==> src/rtl/stopwatch_ctrl.sv <==
// -----------------------------------------------------------------------------
// stopwatch_ctrl
//
// Run controller for the stopwatch counter. The three raw board buttons each
// pass through a two-flop synchronizer and a debouncer. The debouncer turns
// every accepted press into a single-cycle event. A four-state FSM
// (IDLE/RUN/LAP/STOP) consumes these events and drives the counter and
// display control lines. All outputs are registered.
//
// Parameters:
//   DEBOUNCE_CYCLES  stable synchronized samples needed to accept a level (>= 2)
//
// Ports:
//   clk             system clock
//   reset           asynchronous, active-high; clears all state
//   btn_start_stop  raw start/stop button, active-high
//   btn_lap         raw lap button, active-high
//   btn_clear       raw clear button, active-high
//   count_en        counter may advance (RUN, LAP)
//   count_clr       one-cycle synchronous clear pulse to the counter digits
//   lap_load        one-cycle pulse; the display latches the live digits
//   display_freeze  display shows the latched lap value (LAP only)
//   state           current FSM state for status LEDs
// -----------------------------------------------------------------------------
module stopwatch_ctrl #(
  parameter int DEBOUNCE_CYCLES = 1_000_000
) (
  input  logic       clk,
  input  logic       reset,
  input  logic       btn_start_stop,
  input  logic       btn_lap,
  input  logic       btn_clear,
  output logic       count_en,
  output logic       count_clr,
  output logic       lap_load,
  output logic       display_freeze,
  output logic [1:0] state
);

  localparam int             CW      = $clog2(DEBOUNCE_CYCLES);
  localparam logic [CW-1:0]  CNT_MAX = CW'(DEBOUNCE_CYCLES - 1);

  localparam int BTN_SS  = 0;
  localparam int BTN_LAP = 1;
  localparam int BTN_CLR = 2;

  typedef enum logic [1:0] {
    ST_IDLE = 2'b00,
    ST_RUN  = 2'b01,
    ST_LAP  = 2'b10,
    ST_STOP = 2'b11
  } state_t;

  logic [2:0]    w_raw;
  logic [2:0]    r_meta;
  logic [2:0]    r_sync;
  logic [2:0]    r_stable;
  logic [2:0]    r_press;
  logic [CW-1:0] r_cnt [3];

  state_t r_state;
  state_t w_next_state;
  logic   w_clr_next;
  logic   w_lap_next;
  logic   r_count_en;
  logic   r_count_clr;
  logic   r_lap_load;
  logic   r_display_freeze;

  assign w_raw = {btn_clear, btn_lap, btn_start_stop};

  // Input path: synchronizer, debounce counter and press-event register for
  // all three buttons. The press event is registered on the same edge that
  // `stable` rises, so it needs no separate edge detector.
  // NOTE: sequential state is written with non-blocking assignments only, so
  // every flop samples the pre-edge value of every other flop.
  always_ff @(posedge clk or posedge reset) begin
    if (reset) begin
      r_meta   <= '0;
      r_sync   <= '0;
      r_stable <= '0;
      r_press  <= '0;
      // NOTE: the debounce counters are a small array but must still be
      // reset, otherwise a press during reset could be accepted early.
      for (int i = 0; i < 3; i++) r_cnt[i] <= '0;
    end else begin
      r_meta <= w_raw;
      r_sync <= r_meta;
      for (int i = 0; i < 3; i++) begin
        r_press[i] <= 1'b0;
        if (r_sync[i] == r_stable[i]) begin
          r_cnt[i] <= '0;
        end else if (r_cnt[i] == CNT_MAX) begin
          r_stable[i] <= r_sync[i];
          r_cnt[i]    <= '0;
          // Only an accepted 0->1 transition is an event; releases are silent.
          r_press[i]  <= r_sync[i];
        end else begin
          r_cnt[i] <= r_cnt[i] + CW'(1);
        end
      end
    end
  end

  // Next-state and next-output logic. Priority start_stop > clear > lap: only
  // the highest-priority event present is evaluated, even when that event is
  // ignored in the current state.
  // NOTE: every signal gets a default first so no path leaves it unassigned
  // and no latch is inferred.
  always_comb begin
    w_next_state = r_state;
    w_clr_next   = 1'b0;
    w_lap_next   = 1'b0;
    case (r_state)
      ST_IDLE: begin
        if (r_press[BTN_SS])       w_next_state = ST_RUN;
        else if (r_press[BTN_CLR]) w_clr_next   = 1'b1;
      end
      ST_RUN: begin
        if (r_press[BTN_SS]) begin
          w_next_state = ST_STOP;
        end else if (!r_press[BTN_CLR] && r_press[BTN_LAP]) begin
          w_next_state = ST_LAP;
          w_lap_next   = 1'b1;
        end
      end
      ST_LAP: begin
        if (r_press[BTN_SS])       w_next_state = ST_STOP;
        else if (r_press[BTN_CLR]) w_next_state = ST_RUN;
        else if (r_press[BTN_LAP]) w_lap_next   = 1'b1;
      end
      ST_STOP: begin
        if (r_press[BTN_SS]) begin
          w_next_state = ST_RUN;
        end else if (r_press[BTN_CLR]) begin
          w_next_state = ST_IDLE;
          w_clr_next   = 1'b1;
        end
      end
      default: w_next_state = ST_IDLE;
    endcase
  end

  // State and output registers. The Moore outputs are decoded from the next
  // state so they change on the same edge as `state`.
  always_ff @(posedge clk or posedge reset) begin
    if (reset) begin
      r_state          <= ST_IDLE;
      r_count_en       <= 1'b0;
      r_count_clr      <= 1'b0;
      r_lap_load       <= 1'b0;
      r_display_freeze <= 1'b0;
    end else begin
      r_state          <= w_next_state;
      r_count_en       <= (w_next_state == ST_RUN) || (w_next_state == ST_LAP);
      r_count_clr      <= w_clr_next;
      r_lap_load       <= w_lap_next;
      r_display_freeze <= (w_next_state == ST_LAP);
    end
  end

  assign state          = r_state;
  assign count_en       = r_count_en;
  assign count_clr      = r_count_clr;
  assign lap_load       = r_lap_load;
  assign display_freeze = r_display_freeze;

endmodule

==> config.mk <==
export PLATFORM = ihp-sg13g2
export DESIGN_NAME = stopwatch_ctrl
export DESIGN_NICKNAME = d
export VERILOG_FILES = /design/src/rtl/stopwatch_ctrl.sv
export SDC_FILE = /design/constraint.sdc
export NUM_CORES = 1
export LEC_CHECK = 0
export ABC_AREA = 1
export BUFFER_PORTS_ARGS = -buffer_cell sg13g2_buf_2
export CAP_MARGIN = 20
export CORE_ASPECT_RATIO = 1.5
export CORE_UTILIZATION = 50
export CTS_CLUSTER_DIAMETER = 120
export DETAILED_ROUTE_END_ITERATION = 10
export GPL_TIMING_DRIVEN = 1
export HOLD_SLACK_MARGIN = 0.15
export PLACE_DENSITY = 0.66
export SLEW_MARGIN = 30
export SYNTH_ARGS = -nofsm -noshare
export SYNTH_HDL_FRONTEND = slang
export SYNTH_SLANG_ARGS = --single-unit
==> constraint.sdc <==
create_clock -name clk -period 3.45 [get_ports clk]
set_clock_uncertainty 0.2 [all_clocks]
set_input_delay 0.5175 -clock clk [delete_from_list [all_inputs] [get_ports clk]]
set_output_delay 0.5175 -clock clk [all_outputs]
set_load 0.01 [all_outputs]
==> ihp-sg13g2_excerpts/config.mk <==
# From ihp-sg13g2/config.mk (excerpt)
# A value set with ?= is a default, which the design's own settings replace.
export DONT_USE_CELLS += \
sg13g2_lgcp_1 \
sg13g2_sighold \
sg13g2_slgcp_1 \
sg13g2_dfrbp_2
export CORE_MARGIN ?= 17.5
export PLACE_DENSITY ?= 0.65
export MIN_ROUTING_LAYER    ?= Metal2
export MAX_ROUTING_LAYER    ?= Metal5
==> ihp-sg13g2_excerpts/tech.lef <==
# From ihp-sg13g2/lef/sg13g2_tech.lef (excerpt)
LAYER Metal2
  TYPE ROUTING ;
  DIRECTION VERTICAL ;
  PITCH 0.48 ;
  WIDTH 0.20 ;
END Metal2
LAYER Metal3
  TYPE ROUTING ;
  DIRECTION HORIZONTAL ;
  PITCH 0.42 ;
  WIDTH 0.20 ;
END Metal3
LAYER Metal4
  TYPE ROUTING ;
  DIRECTION VERTICAL ;
  PITCH 0.48 ;
  WIDTH 0.20 ;
END Metal4
LAYER Metal5
  TYPE ROUTING ;
  DIRECTION HORIZONTAL ;
  PITCH 0.42 ;
  WIDTH 0.20 ;
END Metal5
# From ihp-sg13g2/lef/sg13g2_stdcell.lef (excerpt)
SITE CoreSite
  CLASS CORE ;
  SIZE 0.48 BY 3.78 ;
END CoreSite
==> ihp-sg13g2_excerpts/setRC.tcl <==
# From ihp-sg13g2/setRC.tcl (excerpt)
# kohm/um and pF/um, for estimates until the routed wires are extracted.
set_layer_rc -layer Metal2 -resistance 2.53519E-03 -capacitance 1.69121E-04
set_layer_rc -layer Metal3 -resistance 1.54329E-03 -capacitance 1.82832E-04
set_layer_rc -layer Metal4 -resistance 6.31424E-04 -capacitance 1.66454E-04
set_layer_rc -layer Metal5 -resistance 6.84051E-04 -capacitance 8.57431E-05
set_wire_rc -signal -resistance 2.07259E-03 -capacitance 1.73072E-04
set_wire_rc -clock -resistance 2.48603E-03 -capacitance 1.44812E-04
==> ihp-sg13g2_excerpts/cells.lib <==
/* Parts of the Liberty data used for synthesis and timing (excerpt, values as in the source). It
   holds, for a selection of cell families, the type with the most instances after synthesis of the
   first run. Some cells of the worst setup path after synthesis of the first run are included.
   Delay tables are given for some arcs of that path. Everything else is left out. */
/* ihp-sg13g2/lib/sg13g2_stdcell_typ_1p20V_25C.lib */
library (sg13g2_stdcell_typ_1p20V_25C) {
  delay_model : table_lookup;
  capacitive_load_unit (1,pf);
  leakage_power_unit : "1pW";
  time_unit : "1ns";
  voltage_unit : "1V";
  nom_temperature : 25;
  nom_voltage : 1.2;
  operating_conditions (sg13g2_stdcell_typ_1p20V_25C) {
    process : 1;
    temperature : 25;
    voltage : 1.2;
  }
  lu_table_template (TIMING_DELAY_7x7ds1) {
    variable_1 : input_net_transition;
    variable_2 : total_output_net_capacitance;
  }
  cell (sg13g2_dfrbpq_1) {
    area : 48.9888;
    cell_leakage_power : 510.516;
    pin (Q) {
      direction : "output";
      function : "IQ";
      timing () {
        related_pin : "CLK";
        timing_sense : non_unate;
        timing_type : rising_edge;
        cell_rise (TIMING_DELAY_7x7ds1) {
          index_1 ("0.0186, 0.0966, 0.174, 0.3294, 0.6408, 1.263, 2.5074");
          index_2 ("0.001, 0.0234, 0.039, 0.0648, 0.108, 0.18, 0.3");
          values ( \
            "0.156312, 0.221556, 0.264872, 0.336742, 0.456284, 0.655461, 0.98727", \
            "0.193883, 0.259702, 0.303134, 0.374646, 0.494267, 0.693571, 1.02603", \
            "0.219552, 0.28525, 0.328671, 0.400172, 0.519756, 0.718981, 1.05283", \
            "0.258003, 0.323679, 0.367198, 0.438686, 0.558207, 0.75734, 1.0894", \
            "0.313349, 0.378983, 0.422406, 0.494019, 0.613563, 0.812697, 1.14462", \
            "0.389671, 0.455303, 0.498808, 0.570266, 0.689911, 0.889149, 1.22102", \
            "0.492522, 0.55849, 0.601935, 0.673454, 0.793027, 0.992345, 1.32417" \
          );
        }
      }
    }
    pin (CLK) {
      direction : "input";
      capacitance : 0.00276968;
    }
    pin (D) {
      direction : "input";
      capacitance : 0.00141962;
    }
    pin (RESET_B) {
      direction : "input";
      capacitance : 0.00508666;
    }
    ff (IQ,IQN) {
      clear : "RESET_B'";
      clocked_on : "CLK";
      next_state : "D";
    }
  }
  cell (sg13g2_inv_1) {
    area : 5.4432;
    cell_leakage_power : 63.0032;
    pin (Y) {
      direction : "output";
      function : "!(A)";
    }
    pin (A) {
      direction : "input";
      capacitance : 0.00286745;
    }
  }
  cell (sg13g2_nand2_1) {
    area : 7.2576;
    cell_leakage_power : 81.2456;
    pin (Y) {
      direction : "output";
      function : "!(A*B)";
    }
    pin (A) {
      direction : "input";
      capacitance : 0.00288593;
    }
    pin (B) {
      direction : "input";
      capacitance : 0.00297812;
    }
  }
  cell (sg13g2_nand4_1) {
    area : 10.8864;
    pin (Y) {
      direction : "output";
      function : "!(A*B*C*D)";
      timing () {
        related_pin : "A";
        timing_sense : negative_unate;
        timing_type : combinational;
        cell_fall (TIMING_DELAY_7x7ds1) {
          index_1 ("0.0186, 0.0966, 0.174, 0.3294, 0.6408, 1.263, 2.5074");
          index_2 ("0.001, 0.0234, 0.039, 0.0648, 0.108, 0.18, 0.3");
          values ( \
            "0.0571422, 0.23621, 0.358715, 0.560983, 0.899797, 1.46363, 2.40448", \
            "0.0832838, 0.269501, 0.392465, 0.595222, 0.934148, 1.49842, 2.43911", \
            "0.101703, 0.302745, 0.426483, 0.629321, 0.968394, 1.53301, 2.47339", \
            "0.128065, 0.362824, 0.492718, 0.69756, 1.03638, 1.60097, 2.54196", \
            "0.166688, 0.458366, 0.607765, 0.829731, 1.17673, 1.74079, 2.68016", \
            "0.222943, 0.598115, 0.783269, 1.04512, 1.43144, 2.02012, 2.9652", \
            "0.306275, 0.798252, 1.03454, 1.36326, 1.83016, 2.50546, 3.51282" \
          );
        }
      }
    }
    pin (A) {
      direction : "input";
      capacitance : 0.00287103;
    }
    pin (B) {
      direction : "input";
      capacitance : 0.00301034;
    }
    pin (C) {
      direction : "input";
      capacitance : 0.00302907;
    }
    pin (D) {
      direction : "input";
      capacitance : 0.00299934;
    }
  }
  cell (sg13g2_nor2_1) {
    area : 7.2576;
    cell_leakage_power : 82.9235;
    pin (Y) {
      direction : "output";
      function : "!(A+B)";
    }
    pin (A) {
      direction : "input";
      capacitance : 0.00304068;
    }
    pin (B) {
      direction : "input";
      capacitance : 0.00291906;
    }
  }
  cell (sg13g2_nor2b_2) {
    area : 12.7008;
    pin (Y) {
      direction : "output";
      function : "!(A+!B_N)";
      timing () {
        related_pin : "B_N";
        timing_sense : positive_unate;
        timing_type : combinational;
        cell_rise (TIMING_DELAY_7x7ds1) {
          index_1 ("0.0186, 0.0966, 0.174, 0.3294, 0.6408, 1.263, 2.5074");
          index_2 ("0.001, 0.0468, 0.078, 0.1296, 0.216, 0.36, 0.6");
          values ( \
            "0.0785573, 0.213982, 0.30378, 0.452294, 0.700361, 1.11411, 1.80351", \
            "0.116584, 0.252127, 0.34221, 0.490906, 0.739416, 1.15316, 1.84362", \
            "0.14183, 0.278166, 0.368214, 0.51686, 0.765546, 1.17908, 1.86885", \
            "0.178896, 0.316831, 0.406917, 0.555457, 0.803968, 1.21797, 1.90772", \
            "0.230183, 0.372619, 0.462722, 0.611102, 0.859727, 1.27363, 1.96328", \
            "0.299348, 0.451771, 0.541562, 0.690273, 0.938432, 1.35275, 2.04218", \
            "0.39223, 0.563752, 0.653312, 0.801278, 1.05065, 1.46385, 2.15312" \
          );
        }
      }
    }
    pin (A) {
      direction : "input";
      capacitance : 0.00567165;
    }
    pin (B_N) {
      direction : "input";
      capacitance : 0.00268047;
    }
  }
}
Use of the excerpt's cells after synthesis of the first run
{"lib_cell": "dfrbpq_1", "n": 78, "total_area_um2": 3821.1}
{"lib_cell": "nor2_1", "n": 71, "total_area_um2": 515.3}
{"lib_cell": "inv_1", "n": 53, "total_area_um2": 288.5}
{"lib_cell": "nand2_1", "n": 36, "total_area_um2": 261.3}
{"lib_cell": "nor2b_2", "n": 7, "total_area_um2": 88.9}
{"lib_cell": "nand4_1", "n": 6, "total_area_um2": 65.3}
{"lib_cell": "types not in the excerpt (18)", "n": 113, "total_area_um2": 1150.3}
{"lib_cell": "all cells", "n": 364, "total_area_um2": 6190.7}

Cell delays on the worst setup path before layout of the first run
OpenSTA, ideal clock, no wires.
{"block": "synth_path_start", "kind": "reg-to-reg", "launch_clock_arrival_ns": 0.0000}
{"lib_cell": "dfrbpq_1", "pins": "CLK->Q", "edge_in_out": "rise->rise", "input_slew_ns": 0.0000, "load_pF": 0.0117, "arc_delay_ns": 0.1785}
{"lib_cell": "nand2_2", "pins": "A->Y", "edge_in_out": "rise->fall", "input_slew_ns": 0.0583, "load_pF": 0.0111, "arc_delay_ns": 0.0628}
{"lib_cell": "nor3_2", "pins": "C->Y", "edge_in_out": "fall->rise", "input_slew_ns": 0.0514, "load_pF": 0.0118, "arc_delay_ns": 0.1057}
{"lib_cell": "nand4_1", "pins": "A->Y", "edge_in_out": "rise->fall", "input_slew_ns": 0.1134, "load_pF": 0.0111, "arc_delay_ns": 0.1724}
{"lib_cell": "nor3_2", "pins": "C->Y", "edge_in_out": "fall->rise", "input_slew_ns": 0.1648, "load_pF": 0.0118, "arc_delay_ns": 0.1360}
{"lib_cell": "nand3_1", "pins": "A->Y", "edge_in_out": "rise->fall", "input_slew_ns": 0.1288, "load_pF": 0.0111, "arc_delay_ns": 0.1460}
{"lib_cell": "nor3_2", "pins": "C->Y", "edge_in_out": "fall->rise", "input_slew_ns": 0.1278, "load_pF": 0.0118, "arc_delay_ns": 0.1274}
{"lib_cell": "nand3_1", "pins": "A->Y", "edge_in_out": "rise->fall", "input_slew_ns": 0.1237, "load_pF": 0.0137, "arc_delay_ns": 0.1624}
{"lib_cell": "nor3_2", "pins": "C->Y", "edge_in_out": "fall->rise", "input_slew_ns": 0.1462, "load_pF": 0.0151, "arc_delay_ns": 0.1476}
{"lib_cell": "nand2_2", "pins": "A->Y", "edge_in_out": "rise->fall", "input_slew_ns": 0.1448, "load_pF": 0.0078, "arc_delay_ns": 0.0761}
{"lib_cell": "nand2b_2", "pins": "B->Y", "edge_in_out": "fall->rise", "input_slew_ns": 0.0565, "load_pF": 0.0027, "arc_delay_ns": 0.0321}
{"lib_cell": "nor2b_2", "pins": "B_N->Y", "edge_in_out": "rise->rise", "input_slew_ns": 0.0248, "load_pF": 0.0014, "arc_delay_ns": 0.0828}
{"block": "synth_capture", "arrival_ns": 1.4298, "required_ns": 3.1311, "setup_slack_ns": 1.7013}

==> results of run 1 <==
[worst paths after layout]
kind,start,end,cells past startpoint
max,r_cnt[21],r_cnt[39],11
min reg2reg,r_cnt[6],r_cnt[6],2
min in group asynchronous,reset,lap_load,2
max in group asynchronous,reset,r_cnt[46],5
max reg2reg,r_cnt[21],r_cnt[39],11
min,r_cnt[6],r_cnt[6],2
[where the power goes]
part	switching (W)	internal, W
Combinational	0.0000253	0.0000222
Sequential	0.00000297	0.00123
Clock	0.000223	0.000351
[layer usage]
layer,vias up,track usage [%],wire length [µm]
Metal1,1464,-,-
Metal2,1193,18.6,5320
Metal3,37,9.02,3610
Metal4,0,0,185
Metal5,-,0,0
[stage by stage]
stage / util, % / power, W
detailed placement: 53.3 / 0.00128
global route: 66.4 / 0.00191
finish: 66.4 / 0.00186
global placement: 53.3 / 0.00128
CTS: 66.4 / 0.00187
floorplan: - / 0.00127
[kinds of logic (layout without fill, tap and decap cells)]
group / after synthesis / after routing
and+or+nand+nor: 216 / 216
buffers and inverters: 56 / 168
xor gates and xnor gates: 4 / 4
DFF: 78 / 78
AOI/OAI and AO/OA: 10 / 10
[tightest hold or removal path, stage by stage, from the launching register on]
cell	delay, ps
dfrbpq_1	200
nor2_1	70
nor3_1	50
[registers in the layout, indices dropped and copies added (netlist names)]
signal,count
r_stable,3
r_press,3
r_sync,3
r_cnt,60
count_en,1
display_freeze,1
count_clr,1
state,2
r_meta,3
lap_load,1
[layout make-up]
cell class | count | area (µm²)
clock buffer | 17 | 392
clock inverter | 2 | 10.9
fill | 558 | 4010
inverter | 53 | 288
multi-input combinational | 230 | 2060
sequential | 78 | 3820
timing repair buffer | 96 | 1360
[cells in the final DEF (no fill, tap or decap)]
| master | Yosys | layout |
|---|---|---|
| dfrbpq_1 | 78 | 78 |
| nor4_1 | 5 | 5 |
| nor3_1 | 52 | 52 |
| nand3_1 | 10 | 10 |
| xor2_1 | 4 | 4 |
| nand2_2 | 4 | 4 |
| nor3_2 | 8 | 8 |
| a22oi_1 | 1 | 1 |
| nand2b_1 | 2 | 2 |
| and4_1 | 2 | 2 |
| nor2b_1 | 5 | 5 |
| inv_1 | 53 | 55 |
| buf_1 | 3 | 15 |
| o21ai_1 | 7 | 7 |
| dlygate4sd3_1 | 0 | 71 |
| nand2b_2 | 2 | 2 |
| buf_4 | 0 | 1 |
| a21oi_1 | 2 | 2 |
| nand4_1 | 6 | 6 |
| nand3b_1 | 1 | 1 |
| buf_2 | 0 | 10 |
| nor2_2 | 2 | 2 |
| nand2_1 | 36 | 36 |
| buf_8 | 0 | 16 |
| and3_1 | 1 | 1 |
| and2_1 | 2 | 2 |
| nor2_1 | 71 | 71 |
| nor2b_2 | 7 | 7 |
==> flow_summary_export.csv, run 1 <==
group,metric,value,unit
run_status,outcome,"finished, violations left",
run_status,violations,"max-fanout violations",
sta,setup_viol,0,
worst_setup_path,path_cells,"nand2_2, nor3_2, nand4_1, nor3_2, nand3_1, nor3_2, nand3_1, nor3_2, nand2_2, nand2b_2, nor2b_2",
synthesis,syn_inst,364,
place,post-place-cells,386,
finish,area_growth,28.1,%
floorplan,die_h,171,µm
floorplan,dieArea,21600,µm²
sta,slew_headroom,90.8,%
sta,timing.final.crit_share,59.7,%
clock_network,cts_setup_buffers,0,
clock_network,cts_buffers,17,
worst_setup_path,crit_slowest_cell,"nand4_1",
synthesis,yosys.area.top_type,"dfrbpq_1",
floorplan,taps,0,
worst_setup_path,worst_setup_path_end_kind,"register",
worst_setup_path,critPathArrivalTime,2080,ps
place,post-place-ws,1420,ps
clock_network,cts_resized,0,
synthesis,yosysSeqAreaShare,61.7,%
finish,drive_gt1_share,10.5,%
detailed_routing,first_pass_iters,4,
detailed_routing,drtAntennaViolNets,0,
synthesis,syn_area,6190,µm²
synthesis,netlist_top_cells_area,"dfrbpq_1, nor2_1, nor3_1, inv_1, nand2_1",
pwr,powerDensity,234,nW/µm²
worst_setup_path,critical_path_class,"reg -> reg",
synthesis,muxShareOfSynthArea,0,%
detailed_routing,drtIter0Drc,96,
synthesis,synth_ff_type,"dfrbpq_1",
detailed_routing,wl,9110,µm
sta,setup_tns,0,ps
clock_network,worstSkewPairLatency,340,ps
floorplan,fp-row-count,35,
clock_network,cts.sinks,78,
global_routing,grt_max_degree,17,
synthesis,yosys.area.top_type_share,61.7,%
place,place_area,6370,µm²
global_routing,grt_pass1_vias,2793,
synthesis,synthSimpleGateAreaFrac,30.8,%
floorplan,io_pins,11,
synthesis,synth_xor_area_share,0.938,%
sta,drv_fanout,1,
finish,n_antenna_cell,0,
global_routing,antenna_found_initial,0,
global_routing,grt_pass1_wl,16000,µm
floorplan,die_x,126,µm
clock_network,cts-root-buf,"buf_4",
clock_network,holdBufCountCts,71,
worst_setup_path,cp_slowest_stage_delay,230,ps
finish,layout.nets,481,
clock_network,htreeDepth,4,
worst_setup_path,crit_path_start_kind,"register",
synthesis,yosysMostFrequentCell,"dfrbpq_1",
synthesis,syn_area_per_cell,17.0,µm²
place,place_hpwl,5730,µm
finish,final_cell_count_no_fill,476,
sta,worst_slack,1390,ps
synthesis,syn-num-nets,369,
sta,fmax,485,MHz
synthesis,ys_types,24,
clock_network,cts_tree,"done",
detailed_routing,drc,0,
synthesis,yosys_warnings,1,
synthesis,synthTopCellsByCount,"dfrbpq_1, nor2_1, inv_1",
sta,hold_slack,150,ps
global_routing,grt-ovfl-total,0,
min_path,hold_path_class,"reg -> reg",
detailed_routing,routedWlPerCell,19.1,µm
worst_setup_path,cp_common_cell,"nor3_2",
clock_network,clockBufferDepth,2,
detailed_routing,vias,2694,
place,io_buffers,10,
worst_setup_path,cp_max_fo,4,
floorplan,core_area,11900,µm²
sta,finalCriticalPeriod,2060,ps
global_routing,grt.total_usage,6.59,%
sta,drv_slew,0,
synthesis,synth-compound-area-share,1.49,%
worst_setup_path,cpLargestDelayFamily,"simple AND/OR/NAND/NOR gates",
synthesis,synth_comb_area_leader,"simple AND/OR/NAND/NOR gates",
sta,tightest_slew,231,ps
flow_run,maxCapViolations,0,
worst_setup_path,crit_buf_inv,0,
floorplan,start_util,51.9,%
pwr,vdd_drop_max,0.00271,V
sta,rsz0062_at_grt,"false",
sta,hold_violations,0,
detailed_routing,viasPerCell,5.66,
worst_setup_path,crit_required,3470,ps
pwr,leakage,309,nW
clock_network,clk_pin_slew_worst_paths,30,ps
finish,stdcell_area,7930,µm²
synthesis,synth_seq_cells,78,
place,globalplace.congestion,0.458,
worst_setup_path,rrSetupSlack,1390,ps
No activity file was read; power rests on OpenSTA's default activity.
==> inputs of run 2 (changes only) <==
--- a/config.mk
+++ b/config.mk
@@ -14,7 +14,7 @@
 export DETAILED_ROUTE_END_ITERATION = 10
 export GPL_TIMING_DRIVEN = 1
 export HOLD_SLACK_MARGIN = 0.15
-export PLACE_DENSITY = 0.66
+export PLACE_DENSITY = 0.69
 export SLEW_MARGIN = 30
 export SYNTH_ARGS = -nofsm -noshare
 export SYNTH_HDL_FRONTEND = slang
==> constraint.sdc (replaced) <==
create_clock -name clk -period 1.7 [get_ports clk]
set_clock_uncertainty 0.2 [all_clocks]
set_input_delay 0.255 -clock clk [delete_from_list [all_inputs] [get_ports clk]]
set_output_delay 0.255 -clock clk [all_outputs]
set_load 0.01 [all_outputs]
==> run 2 against run 1 <==
Compared with the run above:
- the flow finishes with violations (max-fanout violations, negative setup slack)
- combinational power rose by 130%
- total power rose by 110%
- non-clock buffer count rose by 74
- routed wire length rose by 22%
- clock power rose by 120%
- final cell count rose by 18%
- utilization rose by 6.0 points
- global-route usage rose by 0.89 points
- critical path type unchanged
- largest power group unchanged
==> flow_summary_export.csv, run 2 (synthesized netlist as in run 1, its figures left out) <==
group,metric,value,unit
sta,timing.final.crit_share,106,%
floorplan,taps,0,
worst_setup_path,critPathArrivalTime,1810,ps
worst_setup_path,crit_required,1700,ps
place,io_buffers,10,
worst_setup_path,r2r_start,"r_cnt[0]",
detailed_routing,wl_metal2,6870,µm
clock_network,cts_tree,"done",
worst_setup_path,reg2reg_depth,20,
sta,drv_fanout,1,
run_status,violations,"max-fanout violations, negative setup slack",
floorplan,core_area,11900,µm²
detailed_routing,drtIter0Drc,159,
finish,most-common-layout-cells,"buf_1, dfrbpq_1, nor2_1, dlygate4sd3_1, inv_1",
finish,layout.nets,555,
sta,worst_slack,-106,ps
finish,area_growth,39.6,%
detailed_routing,first_pass_iters,4,
worst_setup_path,critical_path_class,"reg -> reg",
floorplan,io_pins,11,
worst_setup_path,startpoint,"r_cnt[0]",
worst_setup_path,crit_path_end,"r_cnt[4]",
global_routing,grt_max_degree,17,
detailed_routing,wl,11100,µm
sta,fmax,554,MHz
place,place_hpwl,6330,µm
floorplan,start_util,51.9,%
place,post-place-cells,416,
finish,regMostFlops,"r_cnt",
sta,hold_violations,0,
sta,finalCriticalPeriod,1810,ps
worst_setup_path,r2r-end,"r_cnt[4]",
flow_run,maxCapViolations,0,
floorplan,dieArea,21600,µm²
pwr,power.total,0.00390,W
sta,setup_viol,13,
detailed_routing,routedWlPerCell,19.8,µm
detailed_routing,highest_layer,"Metal4",
min_path,hold_path_class,"reg -> reg",
clock_network,cts.sinks,78,
finish,multi_input_area,2170,µm²
finish,largest_reg_flops,60,
clock_network,clk_pin_slew_worst_paths,40,ps
place,globalplace.congestion,0.459,
global_routing,grt-ovfl-total,0,
finish,fillers,515,
detailed_routing,metal4_length,371,µm
global_routing,grt_pass1_wl,18000,µm
sta,tightest_slew,213,ps
worst_setup_path,cp_max_fo,2,
detailed_routing,dr_wl_metal3,3890,µm
worst_setup_path,worst_setup_path_end_kind,"register",
finish,final_common_cell,"buf_1",
worst_setup_path,rrSetupSlack,-110,ps
global_routing,grt_pass1_vias,2978,
pwr,powerDensity,451,nW/µm²
global_routing,antenna_found_initial,0,
worst_setup_path,crit_path_start_kind,"register",
global_routing,grt.total_usage,7.47,%
finish,drive_gt1_share,16.0,%
pwr,leakage,272,nW
finish,n_antenna_cell,0,
finish,ff_latch_area,3830,µm²
sta,slew_headroom,91.5,%
place,post-place-ws,-19.2,ps
clock_network,cts-root-buf,"buf_4",
finish,final_cell_count_no_fill,562,
run_status,outcome,"finished, violations left",
sta,rsz0062_at_grt,"true",
floorplan,die_x,126,µm
detailed_routing,viasPerCell,5.42,
floorplan,die_h,171,µm
detailed_routing,drc,0,
floorplan,fp-row-count,35,
detailed_routing,vias,3046,
clock_network,worstSkewPairLatency,330,ps
detailed_routing,drtAntennaViolNets,0,
clock_network,clockBufferDepth,2,
clock_network,cts_buffers,17,
pwr,vdd_drop_max,0.00381,V
clock_network,htreeDepth,4,
sta,drv_slew,0,
run 2: metrics by stage:
step           setup TNS (ps)  utilization, %  hold WS (ps)  area, µm²
4_1_cts                 -2.82            70.9           153       8470
3_5_place_dp            -70.5            55.3         -15.8       6600
6_report                 -765            72.4           149       8640
3_3_place_gp                0            55.3         -15.6       6600
2_1_floorplan            -101               -         -16.4       6210
5_1_grt                 -3560            72.4           159       8640
run 2: layout make-up:
class,count,area share [%]
Clock buffer,29,5.54
Clock inverter,2,0.126
Inverter,53,3.53
Multi-Input combinational cell,230,25.1
Timing Repair Buffer,170,21.4
Sequential cell,78,44.3
run 2: per-layer routing:
| metal | track usage (%) | vias to the layer above |
|---|---|---|
| Metal5 | 0 | - |
| Metal4 | 0.290 | 0 |
| Metal3 | 8.99 | 59 |
| Metal2 | 22.5 | 1357 |
| Metal1 | - | 1630 |
run 2: how the worst min path moves through the flow:
stage               depth (start not counted)      start        end  slack [ps]
detailed placement                          0  r_meta[2]  r_sync[2]         -20
floorplan                                   0  r_meta[0]  r_sync[0]         -20
finish                                      2  r_cnt[49]  r_cnt[49]         150
CTS                                         2  r_cnt[29]  r_cnt[29]         150
global placement                            0  r_meta[2]  r_sync[2]         -20
global route                                2  btn_clear  r_meta[2]         160
run 2: where the power goes:
part | switching, W | total, W | internal [W]
clock | 0.000495 | 0.00129 | 0.000791
sequential | 0.00000815 | 0.00251 | 0.00250
combinational | 0.0000592 | 0.000108 | 0.0000488
total | 0.000562 | 0.00390 | 0.00334
run 2: critical path, stage by stage (launching register included):
cell,delay [ps]
dfrbpq_1,210
nand2_2,80
nor2b_2,80
nand2_2,80
buf_1,80
buf_1,60
buf_1,60
buf_1,60
buf_1,60
buf_1,60
buf_1,60
buf_1,70
buf_1,60
buf_1,60
buf_1,60
buf_1,60
buf_1,60
buf_1,70
inv_2,30
nor2_1,30
nor3_1,80
run 2: repair_timing:
| item | 4_1_cts | 5_1_grt |
|---|---|---|
| hold buffers | 65 | 0 |
| endpoints found under the setup margin | 6 | 29 |
| gates resized for setup | 5 | 29 |
| pin swaps | 1 | 6 |
| setup buffers | 40 | 29 |
| endpoints found under the hold margin | 69 | 0 |
==> inputs of run 3 (changes only) <==
--- a/config.mk
+++ b/config.mk
@@ -14,8 +14,9 @@
 export DETAILED_ROUTE_END_ITERATION = 10
 export GPL_TIMING_DRIVEN = 1
 export HOLD_SLACK_MARGIN = 0.15
-export PLACE_DENSITY = 0.69
+export PLACE_DENSITY = 0.66
 export SLEW_MARGIN = 30
 export SYNTH_ARGS = -nofsm -noshare
 export SYNTH_HDL_FRONTEND = slang
 export SYNTH_SLANG_ARGS = --single-unit
+export TNS_END_PERCENT = 50
==> constraint.sdc (replaced) <==
create_clock -name clk -period 2 [get_ports clk]
set_clock_uncertainty 0.2 [all_clocks]
set_input_delay 0.3 -clock clk [delete_from_list [all_inputs] [get_ports clk]]
set_output_delay 0.3 -clock clk [all_outputs]
set_load 0.01 [all_outputs]
==> run 3 against run 2 <==
Compared with the run above:
- largest power group unchanged
- clock power decreased by 23%
- critical endpoint is now r_cnt[48]
- the flow still finishes with violations (max-fanout violations, negative setup slack)
- critical path type unchanged
- critical path depth decreased by 1
- via count decreased by 5.3%
- setup slack improved by 63 ps
- combinational power decreased by 21%
- clock-buffer cell count decreased by 12
- total power decreased by 18%
==> flow_summary_export.csv, run 3 (synthesized netlist as in run 1, its figures left out) <==
group,metric,value,unit
run_status,outcome,"finished, violations left",
run_status,violations,"max-fanout violations, negative setup slack",
global_routing,grt_pass1_wl,16200,µm
finish,layout.nets,521,
sta,drv_fanout,1,
finish,fillers,546,
place,post-place-cells,390,
detailed_routing,first_pass_iters,4,
finish,drive_gt1_share,12.2,%
clock_network,cts.sinks,78,
floorplan,die_x,126,µm
pwr,p_clk_share,30.9,%
detailed_routing,vias,2885,
sta,finalCriticalPeriod,2040,ps
pwr,p_switching,0.000435,W
sta,timing.final.crit_share,102,%
pwr,vdd_drop_max,0.00419,V
place,globalplace.congestion,0.459,
flow_run,maxCapViolations,0,
worst_setup_path,crit_slowest_cell,"dfrbpq_2",
worst_setup_path,cp_slowest_stage_delay,190,ps
clock_network,clk_pin_slew_worst_paths,30,ps
sta,tightest_slew,221,ps
finish,area_growth,34.2,%
detailed_routing,drtIter0Drc,152,
finish,stdcell_area,8310,µm²
detailed_routing,routedWlPerCell,19.4,µm
floorplan,core_area,11900,µm²
pwr,combPwrFrac,2.7,%
sta,fmax,489,MHz
clock_network,clockBufferDepth,2,
sta,worst_slack,-43.0,ps
worst_setup_path,cp_common_cell,"buf_1",
pwr,leakage,287,nW
worst_setup_path,crit_required,2000,ps
finish,final_common_cell,"dfrbpq_1",
detailed_routing,drc,0,
sta,drv_slew,0,
finish,final_cell_count_no_fill,516,
detailed_routing,viasPerCell,5.59,
floorplan,start_util,51.9,%
floorplan,taps,0,
worst_setup_path,critical_path_class,"reg -> reg",
sta,hold_violations,0,
finish,largest_reg_flops,60,
sta,rsz0062_at_grt,"true",
pwr,powerDensity,386,nW/µm²
place,place_hpwl,5850,µm
place,place_area,6400,µm²
floorplan,dieArea,21600,µm²
finish,most-common-layout-cells,"dfrbpq_1, dlygate4sd3_1, nor2_1",
finish,ff_latch_area,3820,µm²
pwr,switching_share,13.6,%
finish,regMostFlops,"r_cnt",
global_routing,grt-ovfl-total,0,
detailed_routing,wl,10000,µm
detailed_routing,drtAntennaViolNets,0,
finish,n_antenna_cell,0,
floorplan,io_pins,11,
global_routing,grt.total_usage,6.67,%
worst_setup_path,worst_setup_path_end_kind,"register",
clock_network,cts_tree,"done",
clock_network,cts-root-buf,"buf_4",
worst_setup_path,path_cells,"nand2_2, nor3_2, nand4_1, buf_1, buf_1, buf_1, buf_1, buf_1, buf_1, buf_1, buf_1, buf_1, buf_1, buf_1, buf_1, buf_1, nor2_2, nor2_1, nor3_2",
floorplan,fp-row-count,35,
clock_network,htreeDepth,4,
floorplan,die_h,171,µm
worst_setup_path,cp_max_fo,4,
sta,slew_headroom,91.2,%
worst_setup_path,crit_path_start_kind,"register",
global_routing,grt_pass1_vias,2805,
worst_setup_path,critPathArrivalTime,2050,ps
min_path,hold_path_class,"reg -> reg",
clock_network,worstSkewPairLatency,330,ps
pwr,pwr-share-seq,66.5,%
place,io_buffers,10,
sta,setup_viol,3,
finish,multi_input_area,2100,µm²
global_routing,grt_max_degree,17,
sta,setup_tns,-52.0,ps
global_routing,antenna_found_initial,0,
clock_network,cts_buffers,17,
pwr,p_int,0.00277,W
## run 3: through the flow
step,setup WS [ps],util (%),hold slack [ps],total power [W]
6_report,-43.0,69.6,158,0.00320
3_5_place_dp,37.7,53.6,-15.8,0.00221
4_1_cts,35.6,67.2,151,0.00322
5_1_grt,-179,69.6,189,0.00330
3_3_place_gp,61.2,53.6,-16.2,0.00220
2_1_floorplan,251,-,-16.4,0.00219
## run 3: timing repair
item	CTS	global route
setup endpoints to repair	0	12
hold buffers	75	0
hold endpoints to repair	72	0
gates resized for setup	0	11
setup buffers	0	32
## run 3: critical path: cells and delay by family, from the launching register on
| family | cells | cell delay, ps |
|---|---|---|
| and+or+nand+nor | 6 | 580 |
| buffers and inverters | 13 | 940 |
| DFF | 1 | 190 |
## run 3: final timing paths
check / depth (start not counted) / endpoint / slack, ps / from
max: 19 / r_cnt[48] / -40 / r_cnt[40]
min: 2 / r_cnt[49] / 160 / r_cnt[49]
max reg2reg: 19 / r_cnt[48] / -40 / r_cnt[40]
min reg2reg: 2 / r_cnt[49] / 160 / r_cnt[49]
max in group asynchronous: 5 / r_cnt[13] / 710 / reset
min in group asynchronous: 3 / r_cnt[25] / 380 / reset
## run 3: final cells by class
class                           instances  area share, %
Clock inverter                          2          0.131
Sequential cell                        78           46.0
Multi-Input combinational cell        230           25.3
Timing Repair Buffer                  136           20.4
Inverter                               53           3.49
Clock buffer                           17           4.72
## run 3: power by group through the flow
stage	Sequential (W)	Combinational [W]	Clock [W]
floorplan	0.00215	0.0000357	0
detailed placement	0.00215	0.0000547	0
CTS	0.00213	0.0000838	0.00101
finish	0.00213	0.0000850	0.000990
global route	0.00213	0.0000946	0.00108
global placement	0.00215	0.0000536	0
## run 3: routing by layer
| metal | GRT usage [%] | up-vias | wire [µm] |
|---|---|---|---|
| Metal1 | - | 1547 | - |
| Metal2 | 18.7 | 1290 | 5980 |
| Metal3 | 9.24 | 48 | 3810 |
| Metal4 | 0 | 0 | 215 |
| Metal5 | 0 | - | 0 |
